==> config.mk <==
export PLATFORM = ihp-sg13g2
export DESIGN_NAME = design_example_param_flat
export DESIGN_NICKNAME = d
export VERILOG_FILES = /design/src/rtl/design_example_param_if.sv /design/src/rtl/design_example_param.sv /design/src/flat_wrapper.sv
export SDC_FILE = /design/constraint.sdc
export NUM_CORES = 1
export LEC_CHECK = 0
export ABC_AREA = 1
export BUFFER_PORTS_ARGS = -buffer_cell sg13g2_buf_2
export CORE_AREA = 25 25 88 91
export CTS_CLUSTER_DIAMETER = 30
export DETAILED_ROUTE_END_ITERATION = 16
export DIE_AREA = 0 0 113 116
export SLEW_MARGIN = 25
export SYNTH_ARGS = -nofsm -noshare
export SYNTH_HDL_FRONTEND = slang
export SYNTH_SLANG_ARGS = --single-unit
==> constraint.sdc <==
create_clock -name clk_i -period 1.65 [get_ports clk_i]
set_clock_uncertainty 0.05 [all_clocks]
set_input_delay 0.33 -clock clk_i [delete_from_list [all_inputs] [get_ports clk_i]]
set_output_delay 0.33 -clock clk_i [all_outputs]
set_load 0.03 [all_outputs]
==> src/rtl/design_example_param_if.sv <==
// rtl/design_example_param_if.sv - control/status bundle for the parametrised Start/A/E/F sequencer
interface design_example_param_if #(
  parameter int unsigned WIDTH = 4
) ();
  logic             start;
  logic             hold;
  logic             abort;
  logic [WIDTH-1:0] a;
  logic             e;
  logic             f;
  logic             busy;
  logic             done;

  modport master (
    output start, hold, abort,
    input  a, e, f, busy, done
  );

  modport slave (
    input  start, hold, abort,
    output a, e, f, busy, done
  );
endinterface

==> src/rtl/design_example_param.sv <==
// rtl/design_example_param.sv - control FSM driving counter A and flags E/F with hold, abort and status
module design_example_param #(
  parameter int unsigned      WIDTH     = 4,
  parameter int unsigned      E_BIT     = 2,
  parameter logic [WIDTH-1:0] STOP_MASK = 4'b1100
) (
  input logic                  clk_i,
  input logic                  rst_i,
  design_example_param_if.slave seq
);

  typedef enum logic [1:0] {
    S_IDLE   = 2'b00,
    S_1      = 2'b01,
    S_2      = 2'b11,
    S_UNUSED = 2'b10
  } state_e;

  // Kept as plain logic so the unused code can be held and recovered from.
  logic [1:0]       state_q, state_d;
  logic [WIDTH-1:0] a_q, a_d;
  logic             e_q, e_d;
  logic             f_q, f_d;

  always_comb begin
    state_d = state_q;
    a_d     = a_q;
    e_d     = e_q;
    f_d     = f_q;
    case (state_q)
      S_IDLE: begin
        if (seq.start) begin
          a_d     = '0;
          f_d     = 1'b0;
          state_d = S_1;
        end
      end
      S_1: begin
        if (seq.abort) begin
          state_d = S_IDLE;
        end else if (!seq.hold) begin
          a_d = a_q + WIDTH'(1);
          e_d = a_q[E_BIT];
          // Stop test uses the pre-increment count.
          if ((a_q & STOP_MASK) == STOP_MASK) begin
            state_d = S_2;
          end
        end
      end
      S_2: begin
        f_d     = 1'b1;
        state_d = S_IDLE;
      end
      default: begin
        state_d = S_IDLE;
      end
    endcase
  end

  always_ff @(posedge clk_i or posedge rst_i) begin
    if (rst_i) begin
      state_q <= S_IDLE;
      a_q     <= '0;
      e_q     <= 1'b0;
      f_q     <= 1'b0;
    end else begin
      state_q <= state_d;
      a_q     <= a_d;
      e_q     <= e_d;
      f_q     <= f_d;
    end
  end

  assign seq.a    = a_q;
  assign seq.e    = e_q;
  assign seq.f    = f_q;
  assign seq.busy = (state_q != S_IDLE);
  assign seq.done = (state_q == S_2);

endmodule

==> src/flat_wrapper.sv <==
// flat-port wrapper written by rule: the top's interface ports become plain ports
module design_example_param_flat 
#(
  parameter int unsigned      WIDTH     = 4,
  parameter int unsigned      E_BIT     = 2,
  parameter logic [WIDTH-1:0] STOP_MASK = 4'b1100
)
  (clk_i, rst_i, seq_start, seq_hold, seq_abort, seq_a, seq_e, seq_f, seq_busy, seq_done);
  design_example_param_if #(.WIDTH(WIDTH)) seq_i ();
  input logic clk_i;
  input logic rst_i;
  input wire logic [$bits(seq_i.start)-1:0] seq_start;
  input wire logic [$bits(seq_i.hold)-1:0] seq_hold;
  input wire logic [$bits(seq_i.abort)-1:0] seq_abort;
  output wire logic [$bits(seq_i.a)-1:0] seq_a;
  output wire logic [$bits(seq_i.e)-1:0] seq_e;
  output wire logic [$bits(seq_i.f)-1:0] seq_f;
  output wire logic [$bits(seq_i.busy)-1:0] seq_busy;
  output wire logic [$bits(seq_i.done)-1:0] seq_done;
  assign seq_i.start = seq_start;
  assign seq_i.hold = seq_hold;
  assign seq_i.abort = seq_abort;
  assign seq_a = seq_i.a;
  assign seq_e = seq_i.e;
  assign seq_f = seq_i.f;
  assign seq_busy = seq_i.busy;
  assign seq_done = seq_i.done;
  design_example_param #(.WIDTH(WIDTH), .E_BIT(E_BIT), .STOP_MASK(STOP_MASK)) u_core (.clk_i(clk_i), .rst_i(rst_i), .seq(seq_i));
endmodule
After elaboration in Yosys (flattened, before gate mapping)
Index checks and enable logic that the tools add are counted.
{ "word_totals": {"ff_bits": 8, "in_bits": 5, "out_inout_bits": 8, "word_cells": 34} }
{ "classes": {"add_sub_neg": 1, "n_eq_ne": 8, "n_mux": 11, "bitwise_logic": 2, "reduce_logical": 8} }
{ "ops": {"columns": ["cell", "n"], "rows": [
  ["$mux W4", 3],
  ["$mux W2", 4],
  ["$pmux W4 S2", 1],
  ["$ne A2 B2 Y1 const B", 3],
  ["$reduce_and A3 Y1", 2],
  ["$reduce_bool A2 Y1", 3],
  ["$add A4 B1 Y4 const B", 1],
  ["$eq A2 B2 Y1 const B", 2],
  ["$pmux W2 S2", 1],
  ["$reduce_and A4 Y1", 1],
  ["$ne A3 B2 Y1 const B", 1],
  ["$ne A3 B3 Y1 const B", 1],
  ["$eq A2 B1 Y1 const B", 1],
  ["$logic_not A2 Y1", 1],
  ["$not A1 Y1", 2],
  ["$pmux W1 S2", 1],
  ["$reduce_and A2 Y1", 1],
  ["$mux W1", 1]
]} }

Logic depth before layout (Yosys ltp)
Gate-level depths: netlist of the first run.
{ "logic_depth": {"depth_word": 5, "mapped_depth": 6, "ltp_nobuf": 6} }

Least setup slack after synthesis of the first run
OpenSTA, ideal clock, no wires.
{ "synth_path": {"kind": "reg-to-output", "startpoint": "reg u_core.state_q[0]", "endpoint": "out seq_busy", "arrival_ps": 424, "required_time_ps": 1270, "slack_ps": 846, "path_stages_with_launch": 3, "path_buffers": 0, "path_cell_list": "dfrbpq_1 > nor2_2 > inv_1"} }
{ "synth_via": {"elab_chain_len": 1} }
{ "synth_lines": {"columns": ["element", "line_no", "source"], "rows": [
  ["start: declaration", "design_example_param.sv:20", "logic [1:0] state_q, state_d;"],
  ["start signal: assignment", "design_example_param.sv:67", "state_q <= state_d;"],
  ["$reduce_bool A2 Y1", "design_example_param.sv:77", "assign seq.busy = (state_q != S_IDLE);"],
  ["end: declaration", "flat_wrapper.sv:18", "output wire logic [$bits(seq_i.busy)-1:0] seq_busy;"]
]} }
Every way passes these cells.

Worst setup path after layout of the first run
Same ends and word-level chain as after synthesis.

==> results of run 1 <==
==> state kept, by name, indices dropped and copies added (netlist names) <==
register        cells
u_core.seq.a        4
u_core.seq.e        1
u_core.seq.f        1
u_core.state_q      2
==> power by group through the flow <==
stage / sequential [mW] / clock (mW) / combinational (mW)
3_5_place_dp: 0.346 / 0 / 0.139
4_1_cts: 0.343 / 0.0764 / 0.140
6_report: 0.342 / 0.0735 / 0.137
2_1_floorplan: 0.374 / 0 / 0.0592
5_1_grt: 0.346 / 0.0850 / 0.153
3_3_place_gp: 0.346 / 0 / 0.138
==> worst max-delay path by stage <==
stage	depth (start not counted)	end	startpoint	slack [ns]
finish	3	seq_busy	u_core.state_q[0]	0.61
global route	3	seq_done	u_core.state_q[0]	0.53
CTS	3	seq_done	u_core.state_q[0]	0.60
detailed placement	6	u_core.seq.a[3]	seq_abort	0.73
global placement	6	u_core.seq.a[3]	seq_abort	0.74
floorplan	2	seq_busy	u_core.state_q[0]	0.85
==> per-layer routing <==
layer | GRT usage [%] | vias up | part of all wire (%)
Metal1 | - | 202 | -
Metal2 | 3.762 | 172 | 49
Metal3 | 3.387 | 0 | 51
Metal4 | 0 | 0 | 0
Metal5 | 0 | - | 0
==> cells in the final DEF (no fill, tap or decap), drive strengths merged <==
cell type / count
nand3b: 2
nand2: 14
a21oi: 3
nor3: 1
o21ai: 2
inv: 10
buf: 15
dfrbpq: 8
a21o: 1
nor2: 12
nor4: 1
==> logic make-up after synthesis <==
logic type / after synthesis / share of synthesized area [%]
and+or+nand+nor: 30 / 35.52
DFF: 8 / 48.87
buffers and inverters: 10 / 7.692
AOI/OAI and AO/OA: 6 / 7.919
==> cell type report <==
type | count | area, µm² | share of cell area [%]
Clock buffer | 3 | 27.22 | 2.901
Timing Repair Buffer | 12 | 108.9 | 11.61
Inverter | 10 | 61.69 | 6.576
Sequential cell | 8 | 391.9 | 41.78
Multi-Input combinational cell | 36 | 348.4 | 37.14
==> through the flow <==
step	worst slack (ns)	hold slack [ns]	utilization (%)	area, µm²	power [mW]
floorplan	0.8461	0.3087	-	802.0	0.4329
global placement	0.7387	0.2322	22.71	910.8	0.4840
detailed placement	0.7283	0.2320	22.71	910.8	0.4853
CTS	0.6036	0.2459	23.39	938.0	0.5595
global route	0.5293	0.2563	23.39	938.0	0.5837
finish	0.6099	0.2442	23.39	938.0	0.5529
==> tightest hold or removal path: cells and delay by family, from the launching register on <==
kind | cells | cell delay [ns]
flops | 1 | 0.18
simple gates | 1 | 0.04
compound gates | 1 | 0.04
==> flow_summary.toml, run 1 <==
[synth]
synthMostInstantiatedCell = "sg13g2_nand2_1"
synth-seq-area-share_pct = 48.87
post_synth_instance_area_um2 = 802.0
synth.area.top_cells = "sg13g2_dfrbpq_1 (49%), sg13g2_nand2_1 (8.1%), sg13g2_nor2_2 (8.1%)"
synth_top_area_share_pct = 48.87
synth_area_leader_cell = "sg13g2_dfrbpq_1"
synth.cells.most_frequent = "sg13g2_nand2_1 (9), sg13g2_dfrbpq_1 (8), sg13g2_inv_1 (8)"
syn-num-nets = 59
synth-seq-cells = 8
yosysUniqueCellTypes = 15
syn_avg_cell_area_um2 = 14.85
synthCells = 54
yosys_most_used_dff = "sg13g2_dfrbpq_1"
yosysWarnings = 1

[drt]
via_per_inst = 5.420
detailroute.wirelength.metal4_um = 0
remaining_design_rule_violation_count = 0
avgRoutedWirePerCell_um = 21.38
detailedRoute.firstIterationViolations = 28
dr_total_vias = 374
wirelength_um = 1475
metal2Wirelength_um = 719
route.antenna.remaining_nets = 0
detail_route.first_pass.iterations = 2
dr_wl_metal3_um = 756

[timing]
worst_slew_pin_slew_ns = 0.2198
timing_hold_violations_final = 0
finalCritPeriodShare_pct = 63.03
timing.final.crit_period_ns = 1.040
fanout_violations = 0
number_of_max_slew_violations_in_the_final_report = 0
timing.max_slew.rel_slack_pct = 91.23
setup_repair_after_global_routing_missed_its_margin = "false"
max_clock_freq_mhz = 961.5
finalSetupTns_ns = 0
setup_viol_count_final = 0

[hold_path]
hold_path_depth = 2
whs_endpoint = "u_core.seq.e"
hold_path_startpoint = "u_core.seq.e"
worstHoldPathType = "flop to flop"

[worst_setup_path]
critPathArrivalTime_ns = 0.66
endpoint_kind = "output pin"
critical_path_peak_fanout = 5
cp_slowest_stage_delay_ns = 0.26
timing.reg2reg.worst_path_depth = 6
setup.worst_path.class = "flop to output pin"
regToRegEndpoint = "u_core.seq.a[3]"
crit-reg2reg-launch = "u_core.state_q[0]"
critical_path.cell_chain = "nor2_2 -> inv_1 -> buf_2"
critical_path.slowest_cell = "sg13g2_dfrbpq_1"
cpLargestDelayFamily = "flip-flops"
critical_path_data_required_time_ns = 1.27
worstPathBufferInverterCount = 2
crit_start_category = "flop"
reg2reg_slack_ns = 0.83

[floorplan]
core_um2 = 4010
row_count = 17
dieArea_um2 = 13110
io_pins = 13
initial_core_util_pct = 20.00
die_x_um = 113
tap_cells = 0
fp.dieH_um = 116

[place]
gp_congestion = 0.4820
numPortBuffers = 12
post-dp-hpwl_um = 1240
place_inst = 66

[global_route]
antenna_violations_before_repair = 0
globalRouteTotalUtil_pct = 1.785
wire_length_of_the_first_global_routing_pass_um = 2469
grt_max_degree = 9
grt.overflow.total = 0
grt_pass1_vias = 413

[finish]
num_antenna_cells = 0
post_route_cells_drive_above_1_share_pct = 43.48
filler_cell_count = 292
final-instance-count-excl-fill = 69
area_growth_from_synthesis_to_final_layout_pct = 16.97
num-nets-final = 76

[clock_tree]
post_cts.repair.setup_buffers = 0
post_cts.resized_instances = 0
clock_path_buffers = 2
clk_pin_slew_worst_paths_ns = 0.05
postCtsHoldBufs = 0
insertion_delay_ns = 0.15
cts-buffers-inserted = 3
ctsHtreeMaxLevel = 1
cts-root-buf = "sg13g2_buf_2"
cts_tree = "done"
clkSinkCount = 8

[outcome]
outcome = "finished, final reports clean"

[run]
cap_viol_max_count = 0

[power]
power.net_switching_mw = 0.1531
p_seq_share_pct = 61.9
swShare_pct = 27.68
power-per-cell-area_nw_per_um2 = 589.5
vdd_ir_drop_max_uv = 1847
clock_power_share_pct = 13.3
internal_power_mw = 0.3997
logic_gate_share_of_total_power_pct = 24.8
power.leakage_nw = 193.9
No activity file was read; power rests on OpenSTA's default activity.
==> run 2, diff against run 1 <==
Clock period 1.65 ns to 1 ns, I/O delays scaled along.
==> flow_summary.toml, run 2 (synthesis results as in run 1) <==
[outcome]
outcome = "finished, final reports clean"

[clock_tree]
insertion_delay_ns = 0.15
clk_pin_slew_worst_paths_ns = 0.05
cts-buffers-inserted = 3
clkSinkCount = 8
cts-root-buf = "sg13g2_buf_2"
post_cts.repair.setup_buffers = 0
ctsHtreeMaxLevel = 1
clock_path_buffers = 2
cts_tree = "done"
post_cts.resized_instances = 0
postCtsHoldBufs = 0

[timing]
max_clock_freq_mhz = 1104
setup_viol_count_final = 0
finalSetupTns_ns = 0
finalCritPeriodShare_pct = 90.54
worst_slew_pin_slew_ns = 0.2203
timing_hold_violations_final = 0
worst_slack_ns = 0.09457
timing.max_slew.rel_slack_pct = 91.21
hold_ws_ns = 0.1400
fanout_violations = 0
setup_repair_after_global_routing_missed_its_margin = "false"
timing.final.crit_period_ns = 0.9054
number_of_max_slew_violations_in_the_final_report = 0

[floorplan]
row_count = 17
tap_cells = 0
die_x_um = 113
io_pins = 13
fp.dieH_um = 116
dieArea_um2 = 13110
core_um2 = 4010
initial_core_util_pct = 20.00

[power]
vdd_ir_drop_max_uv = 4473
power.leakage_nw = 194.3
power-per-cell-area_nw_per_um2 = 969.7
power_mw = 0.9096

[global_route]
grt_pass1_vias = 390
antenna_violations_before_repair = 0
wire_length_of_the_first_global_routing_pass_um = 2455
grt.overflow.total = 0
grt_max_degree = 9
globalRouteTotalUtil_pct = 1.832

[finish]
post_route_cells_drive_above_1_share_pct = 43.48
filler_cell_count = 293
num-nets-final = 76
area_growth_from_synthesis_to_final_layout_pct = 16.97
num_antenna_cells = 0
commonest_non_fill_non_tap_cells_in_the_layout = "sg13g2_buf_2 (15), sg13g2_nand2_1 (9), sg13g2_inv_1 (8), sg13g2_dfrbpq_1 (8)"
largest_register_ffs = 4
layout.cells.most_common = "sg13g2_buf_2"

[drt]
dr_total_vias = 363
detailedRoute.firstIterationViolations = 23
metal2Wirelength_um = 770
avgRoutedWirePerCell_um = 21.55
detail_route.first_pass.iterations = 4
via_per_inst = 5.261
wirelength_um = 1487
route.antenna.remaining_nets = 0
dr_wl_metal3_um = 717
detailroute.wirelength.metal4_um = 0
remaining_design_rule_violation_count = 0

[hold_path]
worstHoldPathType = "primary input to flop"
hold_path_depth = 2

[run]
cap_viol_max_count = 0

[place]
numPortBuffers = 12
gp_congestion = 0.4825
post-dp-hpwl_um = 1261
placement.setup.worst_slack_ns = 0.2034

[worst_setup_path]
critPathArrivalTime_ns = 0.66
critical_path_data_required_time_ns = 0.75
endpoint_kind = "output pin"
crit_start_category = "flop"
timing.reg2reg.worst_path_depth = 6
setup.worst_path.class = "flop to output pin"
critical_path_peak_fanout = 5
==> run 2: cell counts in the layout (fill, tap and decap cells not counted) <==
Identical to the previous run, type by type.
==> run 2: where the power goes <==
| part | switching [mW] | internal, mW |
|---|---|---|
| Combinational | 0.142 | 0.0810 |
| Clock | 0.0635 | 0.0592 |
| Sequential | 0.0447 | 0.519 |
| Total | 0.250 | 0.659 |
==> run 2: layout make-up <==
cell class,count,area [µm²],share of cell area [%]
Sequential cell,8,391.9,41.78
Multi-Input combinational cell,36,348.4,37.14
Timing Repair Buffer,12,108.9,11.61
Inverter,10,61.69,6.576
Clock buffer,3,27.22,2.901
==> run 2: critical path: stages (launching register included) <==
cell             delay [ns]
sg13g2_dfrbpq_1        0.26
sg13g2_nand2_1         0.07
sg13g2_inv_1           0.05
sg13g2_buf_2           0.12
==> run 2: through the flow <==
stage,utilization [%],instances,area [µm²]
global route,23.39,69,938.0
detailed placement,22.71,66,910.8
CTS,23.39,69,938.0
finish,23.39,69,938.0
floorplan,-,54,802.0
global placement,22.71,66,910.8
==> run 2: routing by layer <==
layer	track usage, %	share of wire, %	vias up
Metal4	0	0	0
Metal3	3.219	48	0
Metal2	4.184	52	160
Metal5	0	0	-
Metal1	-	-	203
==> run 2: final timing paths <==
path                              startpoint                 to  slack (ns)
hold / removal                      seq_hold  u_core.state_q[1]        0.14
max in group asynchronous              rst_i    u_core.seq.a[0]        0.49
hold reg to reg                 u_core.seq.e       u_core.seq.e        0.24
min in group asynchronous              rst_i  u_core.state_q[0]        0.39
setup / recovery           u_core.state_q[0]           seq_done        0.09
setup reg to reg           u_core.state_q[0]    u_core.seq.a[3]        0.19
==> run 3, diff against run 2 <==
Settings changed: CELL_PAD_IN_SITES_DETAIL_PLACEMENT set to 1, CELL_PAD_IN_SITES_GLOBAL_PLACEMENT set to 2, PLACE_DENSITY_LB_ADDON set to 0.1.
==> flow_summary.toml, run 3 (synthesis results as in run 1) <==
[finish]
num_antenna_cells = 0
final-instance-count-excl-fill = 69
area_growth_from_synthesis_to_final_layout_pct = 16.97
layout.cells.most_common = "sg13g2_buf_2"
post_route_cells_drive_above_1_share_pct = 43.48
num-nets-final = 76
final_core_utilization_pct = 23.39
finish.instance_area_um2 = 938.0
largest_register_ffs = 4
commonest_non_fill_non_tap_cells_in_the_layout = "sg13g2_buf_2 (15), sg13g2_nand2_1 (9), sg13g2_inv_1 (8), sg13g2_dfrbpq_1 (8)"

[timing]
timing.final.crit_period_ns = 0.9130
hold_ws_ns = 0.1308
number_of_max_slew_violations_in_the_final_report = 0
timing_hold_violations_final = 0
fanout_violations = 0
max_clock_freq_mhz = 1095
worst_slack_ns = 0.08700
finalSetupTns_ns = 0
setup_viol_count_final = 0
worst_slew_pin_slew_ns = 0.2318
timing.max_slew.rel_slack_pct = 90.76
setup_repair_after_global_routing_missed_its_margin = "false"
finalCritPeriodShare_pct = 91.30

[hold_path]
hold_path_startpoint = "seq_hold"
hold_path_depth = 2
whs_endpoint = "u_core.state_q[1]"
worstHoldPathType = "primary input to flop"

[worst_setup_path]
reg2reg_slack_ns = 0.18
critical_path_data_required_time_ns = 0.75
critical_path_peak_fanout = 5
critical_path.cell_chain = "nor2_2 -> inv_1 -> buf_2"
critical_path.slowest_cell = "sg13g2_dfrbpq_1"
timing.reg2reg.worst_path_depth = 6
cp_slowest_stage_delay_ns = 0.27
endpoint_kind = "output pin"
setup.worst_path.class = "flop to output pin"
crit_start_category = "flop"
crit-reg2reg-launch = "u_core.state_q[0]"
critPathArrivalTime_ns = 0.66
regToRegEndpoint = "u_core.seq.a[2]"

[clock_tree]
post_cts.resized_instances = 0
clk_pin_slew_worst_paths_ns = 0.05
clock_path_buffers = 2
post_cts.repair.setup_buffers = 0
clkSinkCount = 8
cts-root-buf = "sg13g2_buf_2"
postCtsHoldBufs = 0
cts_tree = "done"
cts-buffers-inserted = 3
insertion_delay_ns = 0.15
ctsHtreeMaxLevel = 1

[global_route]
antenna_violations_before_repair = 0
grt_pass1_vias = 410
grt.overflow.total = 0
wire_length_of_the_first_global_routing_pass_um = 2649
globalRouteTotalUtil_pct = 1.894
grt_max_degree = 9

[place]
placement.setup.worst_slack_ns = 0.1735
dpl_cell_area_um2 = 910.8
gp_congestion = 0.4860
numPortBuffers = 12
post-dp-hpwl_um = 1411
place_inst = 66

[drt]
route.antenna.remaining_nets = 0
detailedRoute.firstIterationViolations = 1
via_per_inst = 5.072
avgRoutedWirePerCell_um = 24.45
detail_route.first_pass.iterations = 2
dr_total_vias = 350
wirelength_um = 1687
remaining_design_rule_violation_count = 0

[floorplan]
fp.dieH_um = 116
initial_core_util_pct = 20.00
row_count = 17
io_pins = 13
dieArea_um2 = 13110
die_x_um = 113
tap_cells = 0
core_um2 = 4010

[power]
power.leakage_nw = 188.8
power-per-cell-area_nw_per_um2 = 977.9
power_mw = 0.9173
vdd_ir_drop_max_uv = 5891

[outcome]
outcome = "finished, final reports clean"

[run]
cap_viol_max_count = 0
run 3: cell counts in the layout (fill, tap and decap cells not counted):
Identical to the previous run, type by type.
run 3: critical path: cells and delay by family, from the launching register on:
kind | cells | cell delay (ns)
DFF | 1 | 0.27
and+or+nand+nor | 1 | 0.08
buffers and inverters | 2 | 0.17
run 3: worst max path at each step:
stage / endpoint / slack (ns) / startpoint
final: seq_busy / 0.09 / u_core.state_q[0]
after global routing: seq_done / 0.008 / u_core.state_q[0]
after CTS: seq_done / 0.07 / u_core.state_q[0]
after detailed placement: u_core.seq.a[3] / 0.17 / u_core.state_q[0]
after global placement: u_core.seq.a[3] / 0.17 / u_core.state_q[0]
after floorplan: u_core.state_q[1] / 0.22 / u_core.state_q[0]
run 3: routing by layer:
| metal | up-vias | wire length (µm) | track usage [%] |
|---|---|---|---|
| Metal5 | - | 0 | 0 |
| Metal4 | 0 | 0 | 0 |
| Metal3 | 0 | 722 | 2.912 |
| Metal2 | 149 | 964 | 4.852 |
| Metal1 | 201 | - | - |
run 3: report_power, final:
part	internal, mW	switching, mW
Combinational	0.0809	0.144
Sequential	0.519	0.0469
Clock	0.0593	0.0675
run 3: layout make-up:
type / count / area, µm²
fillers: 310 / 3072
flip-flops and latches: 8 / 391.9
multi-input cells: 36 / 348.4
repair buffers: 12 / 108.9
inverters: 10 / 61.69
clock buffers: 3 / 27.22
